--- src/rtl/adc_capture_pkg.sv ---
// Shared state encoding and default parameters for the N-channel ping-pong ADC capture path.
package adc_capture_pkg;

  typedef enum logic [1:0] {
    ST_IDLE    = 2'd0,
    ST_ARMED   = 2'd1,
    ST_CAPTURE = 2'd2,
    ST_HOLD    = 2'd3
  } capState_t;

  localparam int unsigned DEF_NCH    = 4;
  localparam int unsigned DEF_DW     = 16;
  localparam int unsigned DEF_AW     = 12;
  localparam int unsigned DEF_SETTLE = 7;
  localparam int unsigned DEF_OVW    = 8;

  // SETTLE is limited to 1..255, so an 8-bit settle timer always suffices.
  localparam int unsigned SETTLE_W   = 8;

endpackage

--- src/rtl/adc_chan_writer.sv ---
// One channel of the capture path: bank fill counter, done flag, registered RAM write port
// and the trigger magnitude compare.
module adc_chan_writer
  import adc_capture_pkg::*;
#(
  parameter int unsigned DW = DEF_DW,
  parameter int unsigned AW = DEF_AW
) (
  input  logic          clk,
  input  logic          rst,
  input  logic          enable,
  input  logic          clear,
  input  logic          bank,
  input  logic [DW-1:0] sample,
  input  logic          valid,
  input  logic [DW-2:0] threshold,
  output logic          trig,
  output logic          done,
  output logic          ramWe,
  output logic [AW:0]   ramAddr,
  output logic [DW-1:0] ramData
);

  logic [AW-1:0] cntQ, cntD;
  logic          doneQ, doneD;
  logic          accept;
  logic [DW-1:0] negSample;
  logic [DW-2:0] mag;

  always_comb begin
    negSample = -sample;
    if (!sample[DW-1]) begin
      mag = sample[DW-2:0];
    end else if (sample[DW-2:0] == '0) begin
      // The most negative value has no positive twin; clamp to the largest magnitude.
      mag = '1;
    end else begin
      mag = negSample[DW-2:0];
    end
  end

  assign trig   = valid && (mag >= threshold);
  assign accept = enable && valid && !doneQ;
  assign done   = doneQ;

  always_comb begin
    cntD  = cntQ;
    doneD = doneQ;
    if (clear) begin
      cntD  = '0;
      doneD = 1'b0;
    end else if (accept) begin
      cntD = cntQ + 1'b1;
      if (&cntQ) begin
        doneD = 1'b1;
      end
    end
  end

  always_ff @(posedge clk) begin
    if (rst) begin
      cntQ    <= '0;
      doneQ   <= 1'b0;
      ramWe   <= 1'b0;
      ramAddr <= '0;
      ramData <= '0;
    end else begin
      cntQ  <= cntD;
      doneQ <= doneD;
      ramWe <= accept;
      if (accept) begin
        ramAddr <= {bank, cntQ};
        ramData <= sample;
      end
    end
  end

endmodule

--- src/rtl/adc_capture_ctrl.sv ---
// N-channel ping-pong ADC capture controller: capture FSM, bank toggle, settle timer for the
// host data-ready flag, and overrun detection.
module adc_capture_ctrl
  import adc_capture_pkg::*;
#(
  parameter int unsigned NCH    = DEF_NCH,
  parameter int unsigned DW     = DEF_DW,
  parameter int unsigned AW     = DEF_AW,
  parameter int unsigned SETTLE = DEF_SETTLE,
  parameter int unsigned OVW    = DEF_OVW
) (
  input  logic                  ADC_I_clk,
  input  logic                  I_rst,
  input  logic [NCH*DW-1:0]     I_chanData,
  input  logic [NCH-1:0]        I_chanValid,
  input  logic                  I_mode,
  input  logic [DW-2:0]         I_threshold,
  input  logic                  I_arm,
  input  logic                  I_dataRead,
  output logic [NCH-1:0]        O_ramWe,
  output logic [NCH*(AW+1)-1:0] O_ramAddr,
  output logic [NCH*DW-1:0]     O_ramData,
  output logic                  O_dataRdy,
  output logic                  O_bankLastFilled,
  output logic                  O_overrun,
  output logic [OVW-1:0]        O_overrunCount,
  output logic [1:0]            O_state
);

  capState_t           stateQ, stateD;
  logic                modeQ;
  logic                fillBankQ, fillBankD;
  logic                lastQ, lastD;
  logic                pendingQ, pendingD;
  logic [SETTLE_W-1:0] settleQ, settleD;
  logic                dataRdyQ, dataRdyD;
  logic                overrunQ, overrunD;
  logic [OVW-1:0]      ovrCntQ, ovrCntD;
  logic                overrunEvt;

  logic [NCH-1:0]      done;
  logic [NCH-1:0]      trig;
  logic                complete;
  logic                trigAny;
  logic                captureEn;

  assign complete = &done;
  assign trigAny  = |trig;
  // Nothing is written in the completion cycle so every channel starts the next bank aligned.
  assign captureEn = !complete &&
                     ((stateQ == ST_CAPTURE) || ((stateQ == ST_ARMED) && trigAny));

  for (genvar k = 0; k < NCH; k++) begin : gChan
    adc_chan_writer #(
      .DW (DW),
      .AW (AW)
    ) uWriter (
      .clk       (ADC_I_clk),
      .rst       (I_rst),
      .enable    (captureEn),
      .clear     (complete),
      .bank      (fillBankQ),
      .sample    (I_chanData[k*DW +: DW]),
      .valid     (I_chanValid[k]),
      .threshold (I_threshold),
      .trig      (trig[k]),
      .done      (done[k]),
      .ramWe     (O_ramWe[k]),
      .ramAddr   (O_ramAddr[k*(AW+1) +: AW+1]),
      .ramData   (O_ramData[k*DW +: DW])
    );
  end

  always_comb begin
    stateD = stateQ;
    unique case (stateQ)
      ST_IDLE:    if (I_arm) stateD = I_mode ? ST_ARMED : ST_CAPTURE;
      ST_ARMED:   if (trigAny) stateD = ST_CAPTURE;
      ST_CAPTURE: if (modeQ && complete) stateD = ST_HOLD;
      ST_HOLD:    if (I_dataRead) stateD = ST_IDLE;
      default:    stateD = ST_IDLE;
    endcase
  end

  always_comb begin
    fillBankD  = fillBankQ;
    lastD      = lastQ;
    pendingD   = pendingQ;
    settleD    = settleQ;
    dataRdyD   = dataRdyQ;
    overrunD   = overrunQ;
    ovrCntD    = ovrCntQ;
    // pendingQ covers both a running settle timer and an asserted data-ready flag.
    overrunEvt = complete && pendingQ && !I_dataRead;

    if (complete) begin
      lastD     = fillBankQ;
      fillBankD = !fillBankQ;
      pendingD  = 1'b1;
      settleD   = '0;
      dataRdyD  = 1'b0;
    end else if (I_dataRead) begin
      pendingD  = 1'b0;
      settleD   = '0;
      dataRdyD  = 1'b0;
    end else if (pendingQ) begin
      if (settleQ == SETTLE_W'(SETTLE)) begin
        dataRdyD = 1'b1;
      end else begin
        settleD = settleQ + 1'b1;
      end
    end

    if (overrunEvt) begin
      overrunD = 1'b1;
      if (!(&ovrCntQ)) begin
        ovrCntD = ovrCntQ + 1'b1;
      end
    end
  end

  always_ff @(posedge ADC_I_clk) begin
    if (I_rst) begin
      stateQ    <= ST_IDLE;
      modeQ     <= 1'b0;
      fillBankQ <= 1'b0;
      lastQ     <= 1'b0;
      pendingQ  <= 1'b0;
      settleQ   <= '0;
      dataRdyQ  <= 1'b0;
      overrunQ  <= 1'b0;
      ovrCntQ   <= '0;
    end else begin
      stateQ    <= stateD;
      fillBankQ <= fillBankD;
      lastQ     <= lastD;
      pendingQ  <= pendingD;
      settleQ   <= settleD;
      dataRdyQ  <= dataRdyD;
      overrunQ  <= overrunD;
      ovrCntQ   <= ovrCntD;
      if ((stateQ == ST_IDLE) && I_arm) begin
        modeQ <= I_mode;
      end
    end
  end

  assign O_dataRdy        = dataRdyQ;
  assign O_bankLastFilled = lastQ;
  assign O_overrun        = overrunQ;
  assign O_overrunCount   = ovrCntQ;
  assign O_state          = stateQ;

endmodule

--- config.mk ---
export PLATFORM = asap7
export DESIGN_NAME = adc_capture_ctrl
export DESIGN_NICKNAME = d
export VERILOG_FILES = /design/src/rtl/adc_capture_pkg.sv /design/src/rtl/adc_chan_writer.sv /design/src/rtl/adc_capture_ctrl.sv
export SDC_FILE = /design/constraint.sdc
export NUM_CORES = 1
export LEC_CHECK = 0
export ABC_AREA = 1
export BUFFER_PORTS_ARGS = -buffer_cell BUFx2_ASAP7_75t_R
export CAP_MARGIN = 20
export CORE_UTILIZATION = 30
export CORNER = BC
export DETAILED_ROUTE_END_ITERATION = 7
export GPL_TIMING_DRIVEN = 0
export HOLD_SLACK_MARGIN = 6.0
export PLACE_DENSITY_LB_ADDON = 0.1
export SYNTH_ARGS = -nofsm -noshare
export SYNTH_HDL_FRONTEND = slang
export SYNTH_SLANG_ARGS = --single-unit
export TNS_END_PERCENT = 100
--- constraint.sdc ---
# times in ps, capacitances in fF
create_clock -name ADC_I_clk -period 970 [get_ports ADC_I_clk]
set_input_delay 97 -clock ADC_I_clk [delete_from_list [all_inputs] [get_ports ADC_I_clk]]
set_output_delay 97 -clock ADC_I_clk [all_outputs]
set_load 3 [all_outputs]
==> results of run 1 <==
-- sequential cells by signal, summed over array words and instances, names as in the netlist, 2 cells and up --
register               count
O_overrunCount             8
O_state                    2
gChan.uWriter.cntQ        48
gChan.uWriter.done         4
gChan.uWriter.ramAddr     52
gChan.uWriter.ramData     64
gChan.uWriter.ramWe        4
settleQ                    8
-- worst register-to-register path: stages, from the launching register on --
cell	delay, ps
DFFHQNx1	51
INVx1	19
NOR2x1	19
OR2x2	22
AND2x2	17
INVx1	8
AOI21x1	10
BUFx4f	23
BUFx12f	23
BUFx6f	27
NAND3x1	16
AOI21x1	10
-- layer usage --
| metal | global-route usage | share of wire | wire, um |
|---|---|---|---|
| M2 | 0.198 | 0.45 | 2730 |
| M5 | 0.0201 | 0.028 | 172 |
| M7 | 0 | 0 | 0 |
| M6 | 0 | 0 | 0 |
| M4 | 0.0206 | 0.053 | 324 |
| M3 | 0.162 | 0.47 | 2870 |
-- cell usage after synthesis, drive strengths merged --
| cell type | count |
|---|---|
| AND2 | 36 |
| AND3 | 30 |
| AND4 | 2 |
| AND5 | 1 |
| AO21 | 15 |
| AO22 | 2 |
| AOI21 | 242 |
| AOI211 | 3 |
| AOI22 | 2 |
| BUF | 137 |
| DFFHQN | 196 |
| INV | 321 |
| MAJ | 3 |
| NAND2 | 166 |
| NAND3 | 214 |
| NOR2 | 167 |
| NOR3 | 10 |
| OA21 | 17 |
| OA211 | 3 |
| OAI21 | 253 |
| OAI22 | 2 |
| OR2 | 8 |
| OR3 | 1 |
| OR4 | 1 |
| XNOR2 | 5 |
| XOR2 | 73 |
-- placed cells by master (no fill, tap or decap), drive strengths merged --
master and n:
OR4 1, AOI211 3, NAND2 166, OA21 17, AO21 15, OAI22 2, AND3 30, AND5 1
INV 326, AO22 2, CKINVDC 9, XNOR2 5, NOR2 167, OA211 3, OAI21 253, AOI21 242
MAJ 3, OR2 8, XOR2 73, NAND3 214, OR3 1, NOR3 10, AND2 36, BUF 338
AND4 2, DFFHQN 196, AOI22 2
-- worst min path at each step --
stage	startpoint	endpoint	slack [ps]	cells after the start
after detailed placement	gChan[2].uWriter.done	gChan[2].uWriter.done	39	1
final	gChan[2].uWriter.done	gChan[2].uWriter.done	39	1
after global routing	gChan[2].uWriter.done	gChan[2].uWriter.done	39	1
after floorplan	gChan[2].uWriter.done	gChan[2].uWriter.done	37	1
after global placement	gChan[2].uWriter.done	gChan[2].uWriter.done	39	1
after CTS	gChan[2].uWriter.done	gChan[2].uWriter.done	39	1
-- power groups by stage --
stage	Sequential, mW	Clock (mW)	Combinational (mW)
2_1_floorplan	0.365	0	0.421
3_3_place_gp	0.365	0	0.514
3_5_place_dp	0.365	0	0.516
4_1_cts	0.355	0.353	0.517
5_1_grt	0.355	0.365	0.533
6_report	0.355	0.349	0.510
-- cells by family (layout without fill, tap and decap cells) --
kind of cell / Yosys count / after routing / synth area share
AO/OA/AOI/OAI: 539 / 539 / 0.269
XOR/XNOR: 78 / 78 / 0.0539
adder cells (fa/ha/maj): 3 / 3 / 0.00170
buffers and inverters: 458 / 673 / 0.112
flip-flops: 196 / 196 / 0.246
AND/OR/NAND/NOR: 636 / 636 / 0.317
-- area by class of cell --
type                    instances  area, um2  area share
inverters                     321       14.1      0.0536
well taps                     256       7.46      0.0285
repair buffers                183       13.3      0.0509
clock inverters                14       3.72      0.0142
flip-flops and latches        196       57.2       0.218
plain buffers                 137       11.8      0.0451
clock buffers                  18       5.54      0.0211
multi-input cells            1256        149       0.568
-- per-stage QoR --
stage               utilization  setup WS, ps  total power, mW  area, um2
detailed placement        0.331           486            0.882        253
finish                    0.343           554             1.21        262
global route              0.343           538             1.25        262
global placement          0.331           489            0.879        253
floorplan                     -           557            0.785        232
CTS                       0.343           555             1.23        262
==> results.md, run 1 <==
- Vias in the first global route: 14,999
- Drt total wl: 6090 um
- Worst setup path endpoint: gChan[3].uWriter.ramData[14]
- Hold_buf cts: 0
- Leak: 161 nW
- Via count: 16,253
- Final cell count without fillers: 2,381
- Fin Hold WS: 38.8 ps
- RSZ-0062 raised after global routing: no
- Sequential area share after synthesis: 0.246
- Synth Instances: 1,910
- Cell Rows: 102
- N_diodes: 0
- DRC viols: 0
- Tcrit/Tclk final: 0.429
- TritonCTS clock tree: done
- RD Place Congestion: 0.559
- Clock share of power: 0.288
- Total GRT Usage: 0.0825
- Setup crit start kind: primary input
- Post-CTS resize count: 0
- PwrDens: 4630 mW/mm2
- Final setup violation count: 0
- Post-route ant nets: 0
- CTS sink count: 196
- Cell-internal power: 0.681 mW
- Slowest CP cell: XOR2x2
- Clock Latency Late Sink: 73 ps
- Clock transition at path regs: 13 ps
- Die area: 888 um2
- Setup_tns: 0 ps
- CTS buffer count: 17
- DRT Pass-1 Iters: 4
- Chip Height: 29.8 um
- P_sw: 0.533 mW
- Number of distinct library cells after synthesis: 35
- Port-buffer cells: 183
- Post-synthesis cell area: 232 um2
- Hold Crit Class: reg -> reg
- Reg2reg end: gChan[3].uWriter.ramData[14]
- Fmax: 2400 MHz
- GRT overflow: 0
- Outcome: completed
- CP delay by family, top: simple AND/OR/NAND/NOR gates
- Critical Path End Type: flip-flop
- Slew @ Worst Pin: 94.6 ps
- FF-to-FF setup slack: 704 ps
- Area leader, netlist: DFFHQNx1
- Data arrival, critical path: 470 ps
- Synth top area cells: DFFHQNx1 (25%), NAND3x1 (15%), OAI21x1 (13%)
- Relative slew slack: 0.704
- Worst Setup SP: I_chanData[36]
- Initial DRC Count: 165
- Final Max Tran Viols: 0
- IO Pins: 221
- Required time worst endpoint: 1024 ps
- WP buf/inv: 4
- Syn_nets: 1,998
- Peak VDD IR: 0.00229 V
- Max-Cap Viols: 0
- DPL Wire Length: 5050 um
- Die X-Extent: 29.8 um
- Root buf cell: BUFx8
- Post-route minimum period: 416 ps
- Worst path depth: 19
- Crit-path max FO: 10
- P&R area growth vs syn: 13.0%
- Mean post-synth cell area: 0.121 um2
- Share of layout cells above drive strength 1: 0.243
- Clock Path Buffers: 2
- Synthesis warning total: 1
- Synth Register Bits: 196
- CP max stage delay: 29 ps
- Setup CP Type: in -> reg
- Wire length per cell: 2.56 um
- CP most frequent cell: NOR2x1
- Nets: 2,200
- Setup bufs post-CTS: 0
- CP cell instances: BUFx2, NOR2x1, NAND2x2, NOR3x2, NAND3x2, NAND3x1, XOR2x2, NOR2x1, NAND2x1, NOR3x1, OAI21x1, NAND2x1, NOR2x1, AOI21x1, BUFx4f, BUFx12f, BUFx6f, NAND3x1, AOI21x1
- R2R cell count: 11
- Hold Fails Final Rpt: 0
- Sequential power share: 0.292
- Initial core utilization: 0.303
- Yosys top cell area share: 0.246
- Gate power share: 0.420
- Core footprint: 764 um2
- Cell Count Post-Placement: 2,349
- Reg2reg start: O_state[0]
- Fin Clk Skew: 16.1 ps
- Sw Share: 0.439
- Largest net degree at the start of global routing: 22
- First-pass GRT wire length: 8920 um
- Drt via density: 6.83
- FILL cells: 3,755
- H-tree levels: 4
(Power assumes the default switching activity.)
==> inputs of run 2 (changes only) <==
Clock period 970 ps to 389 ps, I/O delays scaled along.
==> run 2 against run 1 <==
  * Combinational power rose to 2.5 times the previous value
  * Die area unchanged
  * Hold slack worse by 32 ps
  * Sequential power up 150%
  * Critical path depth up 1
  * Clock skew up 0.15 ps
  * Largest power group unchanged
==> results.md, run 2 (synthesized netlist as in run 1, its figures left out) <==
- DRC viols: 0
- Core footprint: 764 um2
- GRT overflow: 0
- Chip Height: 29.8 um
- Largest net degree at the start of global routing: 22
- Data arrival, critical path: 421 ps
- N_diodes: 0
- Slew @ Worst Pin: 91.1 ps
- Largest register FFs: 64
- Leak: 166 nW
- Fin Hold WS: 6.92 ps
- Share of layout cells above drive strength 1: 0.276
- Clock Latency Late Sink: 73 ps
- Drt total wl: 6130 um
- Via count: 16,579
- Cell Rows: 102
- Post-route ant nets: 0
- Wire length per cell: 2.47 um
- DPL Wire Length: 5050 um
- FF-to-FF setup slack: 123 ps
- Commonest cells after routing, fill and taps aside: BUFx2 (363), INVx1 (320), OAI21x1 (253), AOI21x1 (242), NAND3x1 (210)
- Required time worst endpoint: 443 ps
- Drt via density: 6.70
- PwrDens: 11,300 mW/mm2
- Fmax: 2720 MHz
- Nets: 2,295
- Die area: 888 um2
- Final Util: 0.352
- Max-Cap Viols: 0
- Vias in the first global route: 15,413
- Largest Register: gChan.uWriter.ramData
- Top Registers: gChan.uWriter.ramData: 64 flops, gChan.uWriter.ramAddr: 52 flops, gChan.uWriter.cntQ: 48 flops
- H-tree levels: 4
- Total GRT Usage: 0.0833
- Clock Path Buffers: 2
- R2R cell count: 13
- Initial core utilization: 0.303
- Final setup violation count: 0
- Outcome: completed
- Worst setup path endpoint: gChan[3].uWriter.ramData[14]
- Clock transition at path regs: 13 ps
- P&R area growth vs syn: 15.9%
- Post-route minimum period: 368 ps
- Port-buffer cells: 183
- Die X-Extent: 29.8 um
- Pre-CTS setup slack: -36.6 ps
- Final Max Tran Viols: 0
- Worst Setup SP: I_chanData[36]
- Fin Clk Skew: 16.3 ps
- DRT Pass-1 Iters: 4
- Setup crit start kind: primary input
- Relative slew slack: 0.715
- Commonest non-fill, non-tap cell in the layout: BUFx2
- Setup CP Type: in -> reg
- RSZ-0062 raised after global routing: no
- CTS sink count: 196
- Critical Path End Type: flip-flop
- RD Place Congestion: 0.559
- Hold Fails Final Rpt: 0
- IO Pins: 221
- Reg2reg start: gChan[2].uWriter.cntQ[0]
- Hold Crit Class: in -> reg
- Crit-path max FO: 10
- Peak VDD IR: 0.00570 V
- Root buf cell: BUFx8
- Tcrit/Tclk final: 0.945
- Final WS setup: 21.5 ps
- Reg2reg end: gChan[2].uWriter.cntQ[11]
- Initial DRC Count: 168
- First-pass GRT wire length: 9040 um
- FILL cells: 3,787
- Setup bufs post-CTS: 0
- TritonCTS clock tree: done
- CTS buffer count: 17
run 2: changes by cell type in the layout (fill, tap and decap cells not counted), sizes merged:
cell / before / now
BUF: 338 / 433
run 2: layout make-up:
cell class              instances  area [um2]  share of cell area
multi-input cells            1256         149               0.554
inverters                     321        14.1              0.0523
flip-flops and latches        196        57.2               0.213
plain buffers                 137        11.8              0.0440
clock inverters                14        3.72              0.0138
repair buffers                278        20.3              0.0754
well taps                     256        7.46              0.0278
clock buffers                  18        5.54              0.0206
run 2: worst min-delay path by stage:
stage / startpoint / endpoint / slack, ps / depth (start not counted)
3_3_place_gp: gChan[2].uWriter.done / gChan[2].uWriter.done / 39 / 1
5_1_grt: I_chanData[35] / gChan[2].uWriter.ramData[3] / 6 / 4
4_1_cts: I_chanData[2] / gChan[0].uWriter.ramData[2] / 6 / 4
2_1_floorplan: gChan[2].uWriter.done / gChan[2].uWriter.done / 37 / 1
6_report: I_chanData[35] / gChan[2].uWriter.ramData[3] / 7 / 4
3_5_place_dp: gChan[2].uWriter.done / gChan[2].uWriter.done / 39 / 1
run 2: stage by stage:
| step | power [mW] | TNS [ps] | std cells | instance area (um2) |
|---|---|---|---|---|
| finish | 3.05 | 0 | 2476 | 269 |
| detailed placement | 2.20 | -3774 | 2349 | 253 |
| global route | 3.15 | 0 | 2476 | 269 |
| global placement | 2.19 | -3333 | 2349 | 253 |
| floorplan | 1.96 | 0 | 1910 | 232 |
| CTS | 3.07 | 0 | 2466 | 268 |
run 2: repair_timing:
action	in CTS	in global routing
gates resized for setup	0	0
hold endpoints to repair	65	10
hold buffers	85	10
run 2: layer usage:
| metal | wire, um | up-vias | track usage | share of wire |
|---|---|---|---|---|
| M6 | 0 | 0 | 0 | 0 |
| M3 | 2910 | 580 | 0.166 | 0.47 |
| M5 | 147 | 0 | 0.0181 | 0.024 |
| M2 | 2750 | 9191 | 0.202 | 0.45 |
| M7 | 0 | - | 0 | 0 |
| M4 | 323 | 118 | 0.0190 | 0.053 |
| M1 | - | 6690 | - | - |
run 2: power breakdown:
part	leakage [nW]	switching [mW]	internal (mW)	total [mW]
sequential	32.3	0.0258	0.859	0.885
clock	7.42	0.407	0.462	0.869
combinational	126	0.899	0.394	1.29
run 2: worst max-delay path, cell delays in order:
cell	delay, ps
BUFx2	10
BUFx2	19
NOR2x1	25
NAND2x2	24
NOR3x2	23
NAND3x2	28
NAND3x1	20
XOR2x2	29
NOR2x1	8
NAND2x1	19
NOR3x1	15
OAI21x1	13
NAND2x1	9
NOR2x1	17
AOI21x1	11
BUFx4f	22
BUFx12f	20
BUFx6f	22
NAND3x1	17
AOI21x1	10
==> inputs of run 3 (changes only) <==
Settings changed: CTS_BUF_LIST set to BUFx8_ASAP7_75t_R BUFx16f_ASAP7_75t_R.
==> run 3 against run 2 <==
  * Register-to-register slack about the same
  * Fmax unchanged
  * Final cell count unchanged
  * Combinational power about the same
  * Critical path type unchanged
  * Critical endpoint unchanged
==> results.md, run 3 (synthesized netlist as in run 1, its figures left out) <==
- Outcome: completed
- TritonCTS clock tree: done
- Post-route ant nets: 0
- RD Place Congestion: 0.559
- H-tree levels: 4
- DPL Wire Length: 5050 um
- Via count: 16,579
- P&R area growth vs syn: 15.9%
- Wire length per cell: 2.47 um
- Slowest CP cell: XOR2x2
- Worst Setup SP: I_chanData[36]
- Share of layout cells above drive strength 1: 0.276
- Total power draw: 3.03 mW
- Setup_tns: 0 ps
- CP most frequent cell: NOR2x1
- CP max stage delay: 29 ps
- Setup bufs post-CTS: 0
- Tcrit/Tclk final: 0.945
- Commonest cells after routing, fill and taps aside: BUFx2 (363), INVx1 (320), OAI21x1 (253), AOI21x1 (242), NAND3x1 (210)
- PwrDens: 11,300 mW/mm2
- Commonest non-fill, non-tap cell in the layout: BUFx2
- Root buf cell: BUFx8
- Cell Rows: 102
- Initial core utilization: 0.303
- Largest net degree at the start of global routing: 22
- Reg2reg end: gChan[2].uWriter.cntQ[11]
- N_diodes: 0
- Final setup violation count: 0
- Initial DRC Count: 168
- Peak VDD IR: 0.00570 V
- FF-to-FF setup slack: 123 ps
- GRT overflow: 0
- Reg2reg start: gChan[2].uWriter.cntQ[0]
- Post-route minimum period: 368 ps
- CP cell instances: BUFx2, BUFx2, NOR2x1, NAND2x2, NOR3x2, NAND3x2, NAND3x1, XOR2x2, NOR2x1, NAND2x1, NOR3x1, OAI21x1, NAND2x1, NOR2x1, AOI21x1, BUFx4f, BUFx12f, BUFx6f, NAND3x1, AOI21x1
- Die area: 888 um2
- Max-Cap Viols: 0
- Crit-path max FO: 10
- R2R cell count: 13
- Top Registers: gChan.uWriter.ramData: 64 flops, gChan.uWriter.ramAddr: 52 flops, gChan.uWriter.cntQ: 48 flops
- CTS buffer count: 17
- Largest Register: gChan.uWriter.ramData
- DRT Pass-1 Iters: 4
- Relative slew slack: 0.715
- Leak: 165 nW
- WP buf/inv: 5
- Setup CP Type: in -> reg
- Drt total wl: 6130 um
- Clock Latency Late Sink: 73 ps
- Grt M3 use: 0.166
- RSZ-0062 raised after global routing: no
- M2 GRT Util: 0.202
- WHS Path Cells: 4
- FILL cells: 3,789
- Hold path start: I_chanData[35]
- Slew @ Worst Pin: 91.1 ps
- Hold_buf cts: 85
- Hold Crit Class: in -> reg
- Required time worst endpoint: 443 ps
- Global-route M4 utilization: 0.0190
- Core footprint: 764 um2
- First-pass GRT wire length: 9040 um
- Die X-Extent: 29.8 um
- Final Max Tran Viols: 0
- Drt via density: 6.70
- CTS sink count: 196
- Vias in the first global route: 15,413
- CP delay by family, top: simple AND/OR/NAND/NOR gates
- Fin Clk Skew: 16.3 ps
- Setup crit start kind: primary input
- Most Crowded Layer GR: M2
- Post-CTS resize count: 0
- Largest register FFs: 64
- Chip Height: 29.8 um
- Data arrival, critical path: 421 ps
- Clock Path Buffers: 2
- WHS Endpoint: gChan[2].uWriter.ramData[3]
- Critical Path End Type: flip-flop
- DRC viols: 0
- Fmax: 2720 MHz
- Hold Fails Final Rpt: 0
- Total GRT Usage: 0.0833
- Clock transition at path regs: 13 ps
- Nets: 2,295
- Port-buffer cells: 183
- IO Pins: 221
-- run 3: cell count changes in the layout (fill, tap and decap cells not counted), sizes merged --
cell,delta
BUF,-1
INV,+1
-- run 3: tightest hold or removal path: cells and delay by family --
kind                   cells  cell delay, ps
and+or+nand+nor            1              13
buffers and inverters      2              30
AOI/OAI and AO/OA          1               8
-- run 3: per-stage QoR --
step,setup slack [ps],area [um2],util,hold WS [ps],cells
3_3_place_gp,-33.5,253,0.331,38.7,2349
2_1_floorplan,34.1,232,-,36.9,1910
4_1_cts,20.3,268,0.351,6.40,2466
3_5_place_dp,-36.6,253,0.331,39.1,2349
6_report,21.5,269,0.352,6.92,2476
5_1_grt,5.13,269,0.352,6.30,2476
-- run 3: layer usage --
metal	vias to the layer above	routed length (um)	share of wire
M1	6690	-	-
M2	9191	2750	0.45
M3	580	2910	0.47
M4	118	323	0.053
M5	0	147	0.024
M6	0	0	0
M7	-	0	0
-- run 3: worst max-delay path by stage --
stage | slack [ps] | cells after the start | endpoint
2_1_floorplan | 34 | 19 | gChan[3].uWriter.ramAddr[10]
3_3_place_gp | -33 | 19 | gChan[3].uWriter.ramData[14]
3_5_place_dp | -37 | 19 | gChan[3].uWriter.ramData[14]
4_1_cts | 20 | 20 | gChan[3].uWriter.ramData[14]
5_1_grt | 5 | 22 | gChan[3].uWriter.ramData[14]
6_report | 21 | 20 | gChan[3].uWriter.ramData[14]
-- run 3: cell type report --
cell class	instances	area, um2	share of cell area
repair buffers	278	20.3	0.0754
flip-flops and latches	196	57.2	0.213
clock inverters	15	3.78	0.0141
inverters	321	14.1	0.0523
clock buffers	17	5.31	0.0197
plain buffers	137	11.8	0.0440
multi-input cells	1256	149	0.554
well taps	256	7.46	0.0278
-- run 3: report_power, final --
part	internal (mW)	switching [mW]	total [mW]
registers	0.859	0.0258	0.885
clock network	0.446	0.407	0.853
logic	0.394	0.899	1.29
total	1.70	1.33	3.03
